--- config.mk ---
export PLATFORM = ihp-sg13g2
export DESIGN_NAME = wave_display_reader
export DESIGN_NICKNAME = d
export VERILOG_FILES = /design/src/rtl/wave_display_reader.sv
export SDC_FILE = /design/constraint.sdc
export NUM_CORES = 1
export LEC_CHECK = 0
export BUFFER_PORTS_ARGS = -buffer_cell sg13g2_buf_4
export CORE_MARGIN = 22
export CORE_UTILIZATION = 42
export DETAILED_ROUTE_END_ITERATION = 10
export PLACE_DENSITY = 0.75
export SYNTH_ARGS = -nofsm -noshare
export SYNTH_HDL_FRONTEND = slang
export SYNTH_SLANG_ARGS = --single-unit
--- constraint.sdc ---
create_clock -name clk -period 1 [get_ports clk]
set_clock_uncertainty 0.2 [all_clocks]
set_input_delay 0.2 -clock clk [delete_from_list [all_inputs] [get_ports clk]]
set_output_delay 0.2 -clock clk [all_outputs]
set_load 0.01 [all_outputs]
--- src/rtl/wave_display_reader.sv ---
// Read side of the double-buffered waveform RAM: maps VGA pixels to sample fetches and
// produces a per-pixel draw flag two clocks later. WAVE_INTERP_EN draws connecting segments.
module wave_display_reader #(
    parameter int X_START = 256,
    parameter int Y_ROWS  = 512
) (
    input  logic        clk,
    input  logic        reset,
    input  logic        valid,
    input  logic [10:0] x,
    input  logic [9:0]  y,
    input  logic        read_index,
    input  logic [7:0]  read_value,
    output logic [8:0]  read_address,
    output logic        wave_display_idle,
    output logic        pixel_valid,
    output logic        draw_pixel
);
    localparam logic [10:0] X_LO  = 11'(X_START);
    localparam logic [10:0] X_HI  = 11'(X_START + 512);
    localparam logic [9:0]  Y_LIM = 10'(Y_ROWS);

    typedef enum logic {
        S_IDLE = 1'b0,
        S_DRAW = 1'b1
    } state_t;

    state_t      r_state;
    state_t      w_state_next;
    logic        w_frame_start;
    logic        r_bank;

    logic        w_in_window;
    logic [7:0]  w_idx;

    logic [8:0]  r_addr;
    logic        r_s1_valid;
    logic        r_s1_win;
    logic [7:0]  r_s1_row;

    logic [7:0]  w_row_target;
    logic        w_hit;

    logic        r_s2_win;
    logic        r_pixel_valid;
    logic        r_draw;
    logic        r_idle;

    always_comb begin
        w_state_next  = r_state;
        w_frame_start = 1'b0;
        case (r_state)
            S_IDLE: begin
                if (valid && (x == 11'd0) && (y == 10'd0)) begin
                    w_state_next  = S_DRAW;
                    w_frame_start = 1'b1;
                end
            end
            S_DRAW: begin
                if (valid && (y >= Y_LIM)) begin
                    w_state_next = S_IDLE;
                end
            end
            default: w_state_next = S_IDLE;
        endcase
    end

    // The bank is captured only at frame start, so a writer swap never tears a frame.
    always_ff @(posedge clk or negedge reset) begin
        if (!reset) begin
            r_state <= S_IDLE;
            r_bank  <= 1'b0;
        end else begin
            r_state <= w_state_next;
            if (w_frame_start) begin
                r_bank <= read_index;
            end
        end
    end

    assign w_in_window = valid && (r_state == S_DRAW) && (x >= X_LO) && (x < X_HI) && (y < Y_LIM);
    assign w_idx       = 8'((x - X_LO) >> 1);

    always_ff @(posedge clk or negedge reset) begin
        if (!reset) begin
            r_addr     <= 9'd0;
            r_s1_valid <= 1'b0;
            r_s1_win   <= 1'b0;
            r_s1_row   <= 8'd0;
        end else begin
            r_s1_valid <= valid;
            r_s1_win   <= w_in_window;
            r_s1_row   <= y[8:1];
            if (w_in_window) begin
                r_addr <= {r_bank, w_idx};
            end
        end
    end

    assign w_row_target = 8'd255 - read_value;

`ifdef WAVE_INTERP_EN
    logic       r_s1_chg;
    logic [7:0] r_prev;
    logic [7:0] w_prev_target;
    logic [7:0] w_lo;
    logic [7:0] w_hi;

    always_ff @(posedge clk or negedge reset) begin
        if (!reset) begin
            r_s1_chg <= 1'b0;
            r_prev   <= 8'h80;
        end else begin
            r_s1_chg <= (w_idx != r_addr[7:0]);
            if (w_frame_start) begin
                r_prev <= 8'h80;
            end else if (r_s1_win && r_s1_chg) begin
                r_prev <= read_value;
            end
        end
    end

    assign w_prev_target = 8'd255 - r_prev;
    assign w_lo  = (w_prev_target < w_row_target) ? w_prev_target : w_row_target;
    assign w_hi  = (w_prev_target < w_row_target) ? w_row_target : w_prev_target;
    assign w_hit = (r_s1_row >= w_lo) && (r_s1_row <= w_hi);
`else
    assign w_hit = (r_s1_row == w_row_target);
`endif

    always_ff @(posedge clk or negedge reset) begin
        if (!reset) begin
            r_s2_win      <= 1'b0;
            r_pixel_valid <= 1'b0;
            r_draw        <= 1'b0;
            r_idle        <= 1'b1;
        end else begin
            r_s2_win      <= r_s1_win;
            r_pixel_valid <= r_s1_valid;
            r_draw        <= r_s1_win && w_hit;
            r_idle        <= (r_state == S_IDLE) && !r_s1_win && !r_s2_win;
        end
    end

    assign read_address      = r_addr;
    assign wave_display_idle = r_idle;
    assign pixel_valid       = r_pixel_valid;
    assign draw_pixel        = r_draw;
endmodule

## Yosys cells after proc, flatten, opt, wreduce, memory -nomap -nowiden

Cells that the tools add are included.

- Add/sub/neg operators: 2
- Magnitude comparators: 4
- Equal/unequal tests: 1
- Muxes and demuxes: 4
- Bitwise operators: 1
- Reduce and logical (&&, ||, !) cells: 14

Operator list:

| cell | number |
|---|---|
| $ge A11 B9 Y1 const B | 1 |
| $logic_not A11 Y1 | 1 |
| $lt A11 B10 Y1 const B | 1 |
| $ge A10 B10 Y1 const B | 1 |
| $logic_and A1 B1 Y1 | 10 |
| $logic_not A10 Y1 | 1 |
| $lt A10 B10 Y1 const B | 1 |
| $sub A9 B9 Y9 const B | 1 |
| $eq A8 B8 Y1 | 1 |
| $sub A8 B8 Y8 const A | 1 |
| $mux W1 | 3 |
| $logic_not A1 Y1 | 2 |
| $pmux W1 S2 | 1 |
| $not A1 Y1 | 1 |

- Flip-flop bits (word level): 25
- Bits of input ports: 33
- Output and inout port bits: 12
- Logic and storage cells: 36

## Logic depth before layout (Yosys ltp)

Gate-level depths: netlist of the first run.

- Word-level depth: 5
- Gate-level depth with buffers: 5

## Worst setup path after synthesis of the first run

No wires, ideal clock.

- Path kind: input -> register
- From: input port x[6]
- To: register r_bank
- Library setup time: 0.122 ns
- Arrival time: 0.743 ns
- Required time: 0.678 ns
- Path slack: -0.064 ns
- Stages on the path: 4
- Buffers on the path: 0
- Path through: nor4_1 nand3_1 nor3_2 mux2_1

- Word-level cells in the longest chain between the ends: 5

RTL lines:

| item | RTL line | RTL |
|---|---|---|
| start: declaration | 10 | `input logic [10:0] x,` |
| $logic_not A11 Y1 | 54 | `if (valid && (x == 11'd0) && (y == 10'd0)) begin` |
| $logic_and A1 B1 Y1 (2 in a row) | 54 |  |
| $mux W1 | 54 |  |
| $mux W1 | 52 | `case (r_state)` |
| end signal: assignment | 76 | `r_bank <= read_index;` |
| end: declaration | 31 | `logic r_bank;` |

No other way between the ends.
A chain may end at the register's enable or synchronous reset.

## Worst setup path in the final report of the first run

- From: register r_state
- To: register r_addr[0], in the netlist read_address[0]

- Word-level cells in the longest chain between the ends: 4

RTL lines:

| item | RTL line | RTL |
|---|---|---|
| start: declaration | 28 | `state_t r_state;` |
| start signal: assignment | 74 | `r_state <= w_state_next;` |
| $logic_and A1 B1 Y1 (4 in a row) | 81 | `assign w_in_window = valid && (r_state == S_DRAW) && (x >= X_LO) && (x < X_HI) && (y < Y_LIM);` |
| end signal: assignment | 95 | `r_addr <= {r_bank, w_idx};` |
| end: declaration | 36 | `logic [8:0] r_addr;` |

No other way between the ends.

==> flow_summary.toml, run 1 <==
[status]
violations = "negative setup slack"
status = "complete, but fails checks"

[placed_design]
io_buffers = 44
dp_hpwl_mm = 3.19
placed_area_um2 = 2490
gp_congestion = 0.566

[floorplan]
dieHeight_um = 108
core_um2 = 3890
rows = 16
die_x_um = 108
initial_core_util_pct = 44.8
io_pins = 45
die_area_um2 = 11800
n_tap_cell = 0

[logic_synthesis]
ys_ff_latch = 25
ys_warn_count = 1
syn_area_um2 = 1740
avgSynthCellArea_um2 = 26.8
syn_nets = 98
netlist_instances = 65
ys_seq_area_share_pct = 70.3
yosysUniqueCellTypes = 16

[critical_path]
required_ns = 0.89
worstRegToRegCells = 4
crit_fanout = 8
endpoint_kind = "register"
cp_cell_sequence = "buf_2 > nand4_1 > buf_4 > mux2_2"
slowest_stage = "dfrbpq_2"
crit_type = "reg2reg"
startpoint_type = "register"
slowest_delay_ns = 0.21
cp.arrival_ns = 0.90

[grt]
grt_usage_pct = 4.87
gr-total-overflow = 0
grt_start_max_net_pins = 9
grt_first_pass_wirelength_mm = 5.97
antenna_found_initial = 0
grt_pass1_vias = 834

[sta]
period_needed_ns = 1.01
final-hold-violation-count = 0
max_freq_mhz = 990
fin_ws_ns = -0.0101
drv_fanout = 0
rsz0062_at_grt = "true"
maxSlewViolCount = 0
finalCritPeriodShare_pct = 101
setup_tns_ns = -0.0159
worstMarginPinSlew_ns = 0.158
relSlewSlack_pct = 93.7
setup_violations = 5

[routing]
dr_wl_metal3_mm = 1.80
ant_nets = 0
vias_per_cell = 4.90
drtIter0Drc = 27
drc = 0
route.detailed.wl_per_inst_um = 26.2
drt-total-wl_mm = 3.96
drt-metal2-wl_mm = 2.16
wl_metal4_um = 0
firstDrtPassIters = 3
via_count = 740

[cells_and_area]
fin_nets = 183
area_growth_pct = 67.0
largest_reg_flops = 9
diodes = 0
fin_area_um2 = 2910
drive_gt1_share_pct = 41.7

[clocking]
cts_tree = "done"
clk_latency_ns = 0.20
cts_sinks = 25
numCtsBuffers = 5
htree_levels = 2
clockRootBuffer = "buf_2"
cts.clk_slew.worst_paths_ns = 0.07
clockBufferDepth = 2

[worst_hold_path]
hp-class = "reg2reg"
whs_path_depth = 0

[flow_run]
max_cap_violations = 0

[pwr]
finalPower_w = 0.00183
power_density_nw_per_um2 = 630
irDropWorstVdd_mv = 4.29
total_leakage_power_nw = 88.0
## timing repair
item                                    CTS  global route
setup buffers                             2             1
endpoints found under the hold margin    19             1
endpoints found under the setup margin   12            12
hold buffers                             18             1
gates resized for setup                   2             3
pin swaps                                 5             0
## synth_stat cells (all sizes together)
library cell	n	share of area (%)
nand4	1	0.63
a21o	1	0.73
or3	1	0.73
mux2	9	9.5
xnor2	7	5.8
xor2	2	1.7
o21ai	1	0.52
inv	2	0.63
nor4	7	4.4
nor2	1	0.63
nand3	2	1.0
buf	1	0.83
dfrbpq	25	70
nor3	1	0.94
nand2	4	1.7
## cells in the final DEF, fill, tap and decap left out
cell type / netlist / routed
nand3_1: 2 / 2
nor2_2: 1 / 1
a21o_1: 1 / 1
inv_1: 2 / 5
xnor2_1: 7 / 7
nor3_2: 1 / 1
mux2_2: 1 / 1
nand2_1: 4 / 3
dlygate4sd3_1: 0 / 19
xor2_1: 2 / 2
buf_1: 0 / 10
nor4_1: 7 / 4
mux2_1: 8 / 8
dfrbpq_2: 0 / 1
dfrbpq_1: 25 / 24
o21ai_1: 1 / 1
buf_2: 0 / 10
nor4_2: 0 / 3
or3_1: 1 / 1
buf_4: 1 / 45
nand2_2: 0 / 1
nand4_1: 1 / 1
## per-stage QoR
step / utilization (%) / hold slack, ns / std cells / worst slack, ns
final: 74.8 / 0.00997 / 151 / -0.0101
after global routing: 74.8 / 0.0117 / 151 / -0.0727
after CTS: 74.0 / 0.00330 / 149 / -0.0132
after detailed placement: 64.1 / -0.00976 / 121 / -0.156
after global placement: 64.1 / -0.0159 / 121 / -0.161
after floorplan: - / -0.0164 / 65 / -0.0232
## worst max-delay path: cells and delay by family, from the launching register on
kind                   cells  cell delay, ns
buffers and inverters      2            0.22
flip-flops                 1            0.21
multiplexers               1            0.14
AND/OR/NAND/NOR            1            0.12
## layer usage
layer,up-vias,global-route usage [%],part of all wire [%]
Metal1,418,-,-
Metal2,322,11.9,55
Metal3,0,8.06,45
Metal4,0,0,0
Metal5,-,0,0
## kinds of logic after synthesis
| family | Yosys count | share of synthesized area, % |
|---|---|---|
| AO/OA/AOI/OAI | 2 | 1.25 |
| XOR/XNOR | 9 | 7.50 |
| buffers and inverters | 3 | 1.46 |
| flip-flops | 25 | 70.3 |
| multiplexers | 9 | 9.48 |
| AND/OR/NAND/NOR | 17 | 10.0 |
## power breakdown
group          internal [W]  switching [W]  total (W)
clock              0.000109       0.000201   0.000310
combinational      0.000121      0.0000512   0.000172
sequential          0.00134     0.00000448    0.00135
## layout make-up
class	instances	area, um2
inverters	2	10.9
clock inverters	3	16.3
clock buffers	5	45.4
multi-input cells	37	528
fillers	166	982
repair buffers	79	1080
flip-flops and latches	25	1230
## worst paths after layout
path / to / slack (ns) / from
min in group asynchronous: read_address[5] / 0.37 / reset
setup reg to reg: read_address[0] / -0.01 / r_state
max in group asynchronous: r_s1_row[4] / 0.04 / reset
hold / removal: pixel_valid / 0.01 / r_s1_valid
hold reg to reg: pixel_valid / 0.01 / r_s1_valid
setup / recovery: read_address[0] / -0.01 / r_state
No activity file was read; power rests on OpenSTA's default activity.
==> inputs of run 2 (changes only) <==
- ABC_AREA: not set -> 0
- SETUP_SLACK_MARGIN: not set -> 0.3
==> run 2 against run 1 <==
The flow finishes with violations (negative hold slack, negative setup slack). Cell count shrank 8.6%. Highest routed layer is now Metal4. Non-clock buffer count shrank 13. Worst setup slack gained 0.010 ns. Via count shrank 4.3%. Critical endpoint is now read_address[3]. Count of clock-buffer cells in the layout is the same.
==> flow_summary.toml, run 2 (synthesized netlist as in run 1, its figures left out) <==
[critical_path]
cp.arrival_ns = 0.89
required_ns = 0.89
endpoint_kind = "register"
startpoint_type = "register"
crit_type = "reg2reg"
crit_fanout = 4

[cells_and_area]
largest_reg_flops = 9
drive_gt1_share_pct = 56.5
most-common-layout-cells = "buf_4, buf_1, dfrbpq_1"
layout_commonest_cell = "buf_4"
diodes = 0
fin_area_um2 = 2820
fin_nets = 170
area_growth_pct = 62.1

[routing]
firstDrtPassIters = 4
drt-total-wl_mm = 3.76
vias_per_cell = 5.13
ant_nets = 0
route.detailed.wl_per_inst_um = 27.2
via_count = 708
drc = 0
drtIter0Drc = 24

[sta]
rsz0062_at_grt = "true"
finalCritPeriodShare_pct = 100
relSlewSlack_pct = 95.0
holdWs_ns = -0.118
setup_violations = 1
drv_fanout = 0
worstMarginPinSlew_ns = 0.125
maxSlewViolCount = 0
fin_ws_ns = -0.0000583
period_needed_ns = 1.00
max_freq_mhz = 1000
final-hold-violation-count = 17

[grt]
grt_first_pass_wirelength_mm = 5.66
grt_pass1_vias = 801
grt_usage_pct = 4.58
gr-total-overflow = 0
antenna_found_initial = 0
grt_start_max_net_pins = 9

[clocking]
clk_latency_ns = 0.20
numCtsBuffers = 5
cts_tree = "done"
clockRootBuffer = "buf_2"
htree_levels = 2
cts_sinks = 25
cts.clk_slew.worst_paths_ns = 0.07
clockBufferDepth = 2

[flow_run]
max_cap_violations = 0

[floorplan]
die_area_um2 = 11800
initial_core_util_pct = 44.8
core_um2 = 3890
n_tap_cell = 0
die_x_um = 108
io_pins = 45
rows = 16
dieHeight_um = 108

[pwr]
power_density_nw_per_um2 = 636
total_leakage_power_nw = 94.1
irDropWorstVdd_mv = 3.78

[placed_design]
dp_hpwl_mm = 3.13
io_buffers = 44
gp_congestion = 0.553
placed_area_um2 = 2540

[status]
violations = "negative hold slack, negative setup slack"
status = "complete, but fails checks"

[worst_hold_path]
hp-class = "in2reg"
==> run 2: metal layers <==
| layer | wire length, um | global-route usage [%] | vias up | share of wire (%) |
|---|---|---|---|---|
| Metal1 | - | - | 397 | - |
| Metal5 | 0 | 0 | - | 0 |
| Metal3 | 1900 | 8.12 | 6 | 51 |
| Metal4 | 34 | 0 | 0 | 0.91 |
| Metal2 | 1820 | 10.4 | 305 | 48 |
==> run 2: cell type report <==
| cell class | instances | area, um2 |
|---|---|---|
| Clock inverter | 3 | 16.3 |
| Inverter | 2 | 14.5 |
| Multi-Input combinational cell | 37 | 557 |
| Sequential cell | 25 | 1240 |
| Fill cell | 165 | 1070 |
| Timing Repair Buffer | 66 | 945 |
| Clock buffer | 5 | 45.4 |
==> run 2: through the flow <==
step	TNS [ns]	utilization, %	std cells	total power, W	setup WS [ns]
after floorplan	-0.0154	-	65	0.00140	-0.00407
after global placement	-1.19	65.3	122	0.00150	-0.120
after detailed placement	-1.38	65.3	122	0.00151	-0.160
after CTS	-0.0448	71.9	135	0.00181	-0.0446
after global routing	-0.429	72.6	138	0.00185	-0.0961
final	-0.0000583	72.6	138	0.00179	-0.0000583
==> run 2: worst paths after layout <==
check | startpoint | depth (start not counted) | slack, ns | endpoint
max in group asynchronous | reset | 2 | 0.42 | r_s1_row[2]
hold reg to reg | r_s1_valid | 0 | 0.01 | pixel_valid
hold / removal | y[1] | 1 | -0.12 | r_s1_row[0]
setup / recovery | r_state | 4 | -0.00006 | read_address[3]
min in group asynchronous | reset | 1 | -0.01 | r_state
setup reg to reg | r_state | 4 | -0.00006 | read_address[3]
==> run 2: critical path, stage by stage, from the launching register on <==
cell	delay, ns
dfrbpq_2	0.22
buf_8	0.08
nand4_1	0.11
buf_2	0.14
mux2_1	0.13
==> run 2: report_power, final <==
part	internal, W	switching (W)
combinational	0.0000857	0.0000477
clock	0.000109	0.000199
sequential	0.00135	0.00000494
total	0.00154	0.000252
==> run 2: what timing repair did <==
item                                    CTS  global route
setup buffers                             5             3
pin swaps                                 6             3
endpoints found under the hold margin    17            17
gates resized for setup                  25             2
endpoints found under the setup margin   26            26
gates cloned                              0             0
==> inputs of run 3 (changes only) <==
- REMOVE_ABC_BUFFERS: not set -> 1
==> run 3 against run 2 <==
The flow finishes with violations (negative hold slack). Critical path type unchanged. Highest routed layer unchanged. Critical endpoint is now draw_pixel. Die area stayed put. Largest power group unchanged. First-iteration DRC count is 8.3% lower. Sequential power hardly changed. Maximum frequency hardly changed. Design area is 2.5% lower. Wire length is 1.7% lower.
==> flow_summary.toml, run 3 (synthesized netlist as in run 1, its figures left out) <==
[placed_design]
dp_hpwl_mm = 3.11
io_buffers = 44
dp.cells = 121
gp_congestion = 0.561

[flow_run]
max_cap_violations = 0

[sta]
drv_fanout = 0
final-hold-violation-count = 19
finalCritPeriodShare_pct = 99.9
holdWs_ns = -0.120
max_freq_mhz = 1000
relSlewSlack_pct = 91.5
setup_tns_ns = 0
worstMarginPinSlew_ns = 0.212
rsz0062_at_grt = "true"
period_needed_ns = 0.999
setup_violations = 0
maxSlewViolCount = 0

[pwr]
irDropWorstVdd_mv = 6.58
total_leakage_power_nw = 100
finalPower_w = 0.00179
power_density_nw_per_um2 = 651

[routing]
drt-metal2-wl_mm = 1.95
firstDrtPassIters = 3
drt-total-wl_mm = 3.69
vias_per_cell = 5.12
ant_nets = 0
wl_metal4_um = 12
highest_layer = "Metal4"
via_count = 686
dr_wl_metal3_mm = 1.73
drc = 0
drtIter0Drc = 22
route.detailed.wl_per_inst_um = 27.6

[cells_and_area]
ff_latch_area_um2 = 1230
fin_cells = 134
largest_reg_flops = 9
diodes = 0
area_growth_pct = 58.0
drive_gt1_share_pct = 51.5
layout_commonest_cell = "buf_4"
most-common-layout-cells = "buf_4, dfrbpq_1, buf_8"
fin_nets = 166
nFillCells = 164
multiInputGateArea_um2 = 517
final_util_pct = 70.8

[clocking]
clockBufferDepth = 2
cts.clk_slew.worst_paths_ns = 0.07
htree_levels = 2
numCtsBuffers = 5
cts_sinks = 25
clk_latency_ns = 0.20
clockRootBuffer = "buf_2"
cts_tree = "done"

[critical_path]
crit_type = "reg2reg"
crit_fanout = 1
worstRegToRegCells = 4
startpoint_type = "register"
required_ns = 0.87
cp.arrival_ns = 0.87
endpoint_kind = "register"

[floorplan]
n_tap_cell = 0
core_um2 = 3890
initial_core_util_pct = 44.8
rows = 16
die_x_um = 108
io_pins = 45
dieHeight_um = 108
die_area_um2 = 11800

[status]
status = "complete, but fails checks"
violations = "negative hold slack"

[worst_hold_path]
hp-class = "in2reg"
whs_path_depth = 1

[grt]
grt_usage_pct = 4.60
grt_start_max_net_pins = 9
grt_first_pass_wirelength_mm = 5.68
gr-total-overflow = 0
antenna_found_initial = 0
grt_pass1_vias = 802
## run 3: cell types whose count changed in the layout (fill, tap and decap cells not counted), moves of 4 or more
cell	delta
dfrbpq_1	+6
dfrbpq_2	-6
nor4_1	+4
buf_1	-4
nor4_2	-4
## run 3: report_power, final
group | internal, W | switching [W]
logic | 0.0000826 | 0.0000436
clock network | 0.000110 | 0.000206
registers | 0.00134 | 0.00000459
total | 0.00154 | 0.000255
## run 3: cell type report
class                           instances  share of cell area (%)
Multi-Input combinational cell         37                    18.8
Inverter                                2                   0.527
Clock buffer                            5                    1.65
Timing Repair Buffer                   62                    33.6
Clock inverter                          3                   0.593
Sequential cell                        25                    44.8
## run 3: path summary, 6_finish.rpt
kind                             start         endpoint  slack, ns
min reg2reg                 r_s1_valid      pixel_valid          0
min                               y[1]      r_s1_row[0]      -0.12
min in group asynchronous        reset  read_address[0]          0
max                        r_s1_row[4]       draw_pixel     0.0005
max reg2reg                r_s1_row[4]       draw_pixel     0.0005
max in group asynchronous        reset      pixel_valid       0.40
## run 3: stage by stage
step / worst slack, ns / area (um2)
floorplan: -0.344 / 1730
global placement: -0.184 / 2470
detailed placement: -0.199 / 2470
CTS: -0.00224 / 2700
global route: -0.0534 / 2750
finish: 0.000531 / 2750
## run 3: layer usage
metal	up-vias	track usage, %
Metal5	-	0
Metal4	0	0
Metal3	4	7.58
Metal2	297	11.2
Metal1	385	-
## run 3: repair_timing
item                                    in CTS  in global routing
endpoints found under the hold margin       19                 20
endpoints found under the setup margin      26                 26
gates resized for setup                     21                  6
cloned                                       0                  0
pin swaps                                    6                  4
setup buffers                                4                  1
## run 3: critical path, stage by stage, from the launching register on
cell and delay, ns:
dfrbpq_1 0.19, xnor2_1 0.10, nor4_2 0.15, nand3_1 0.13
nor4_1 0.10
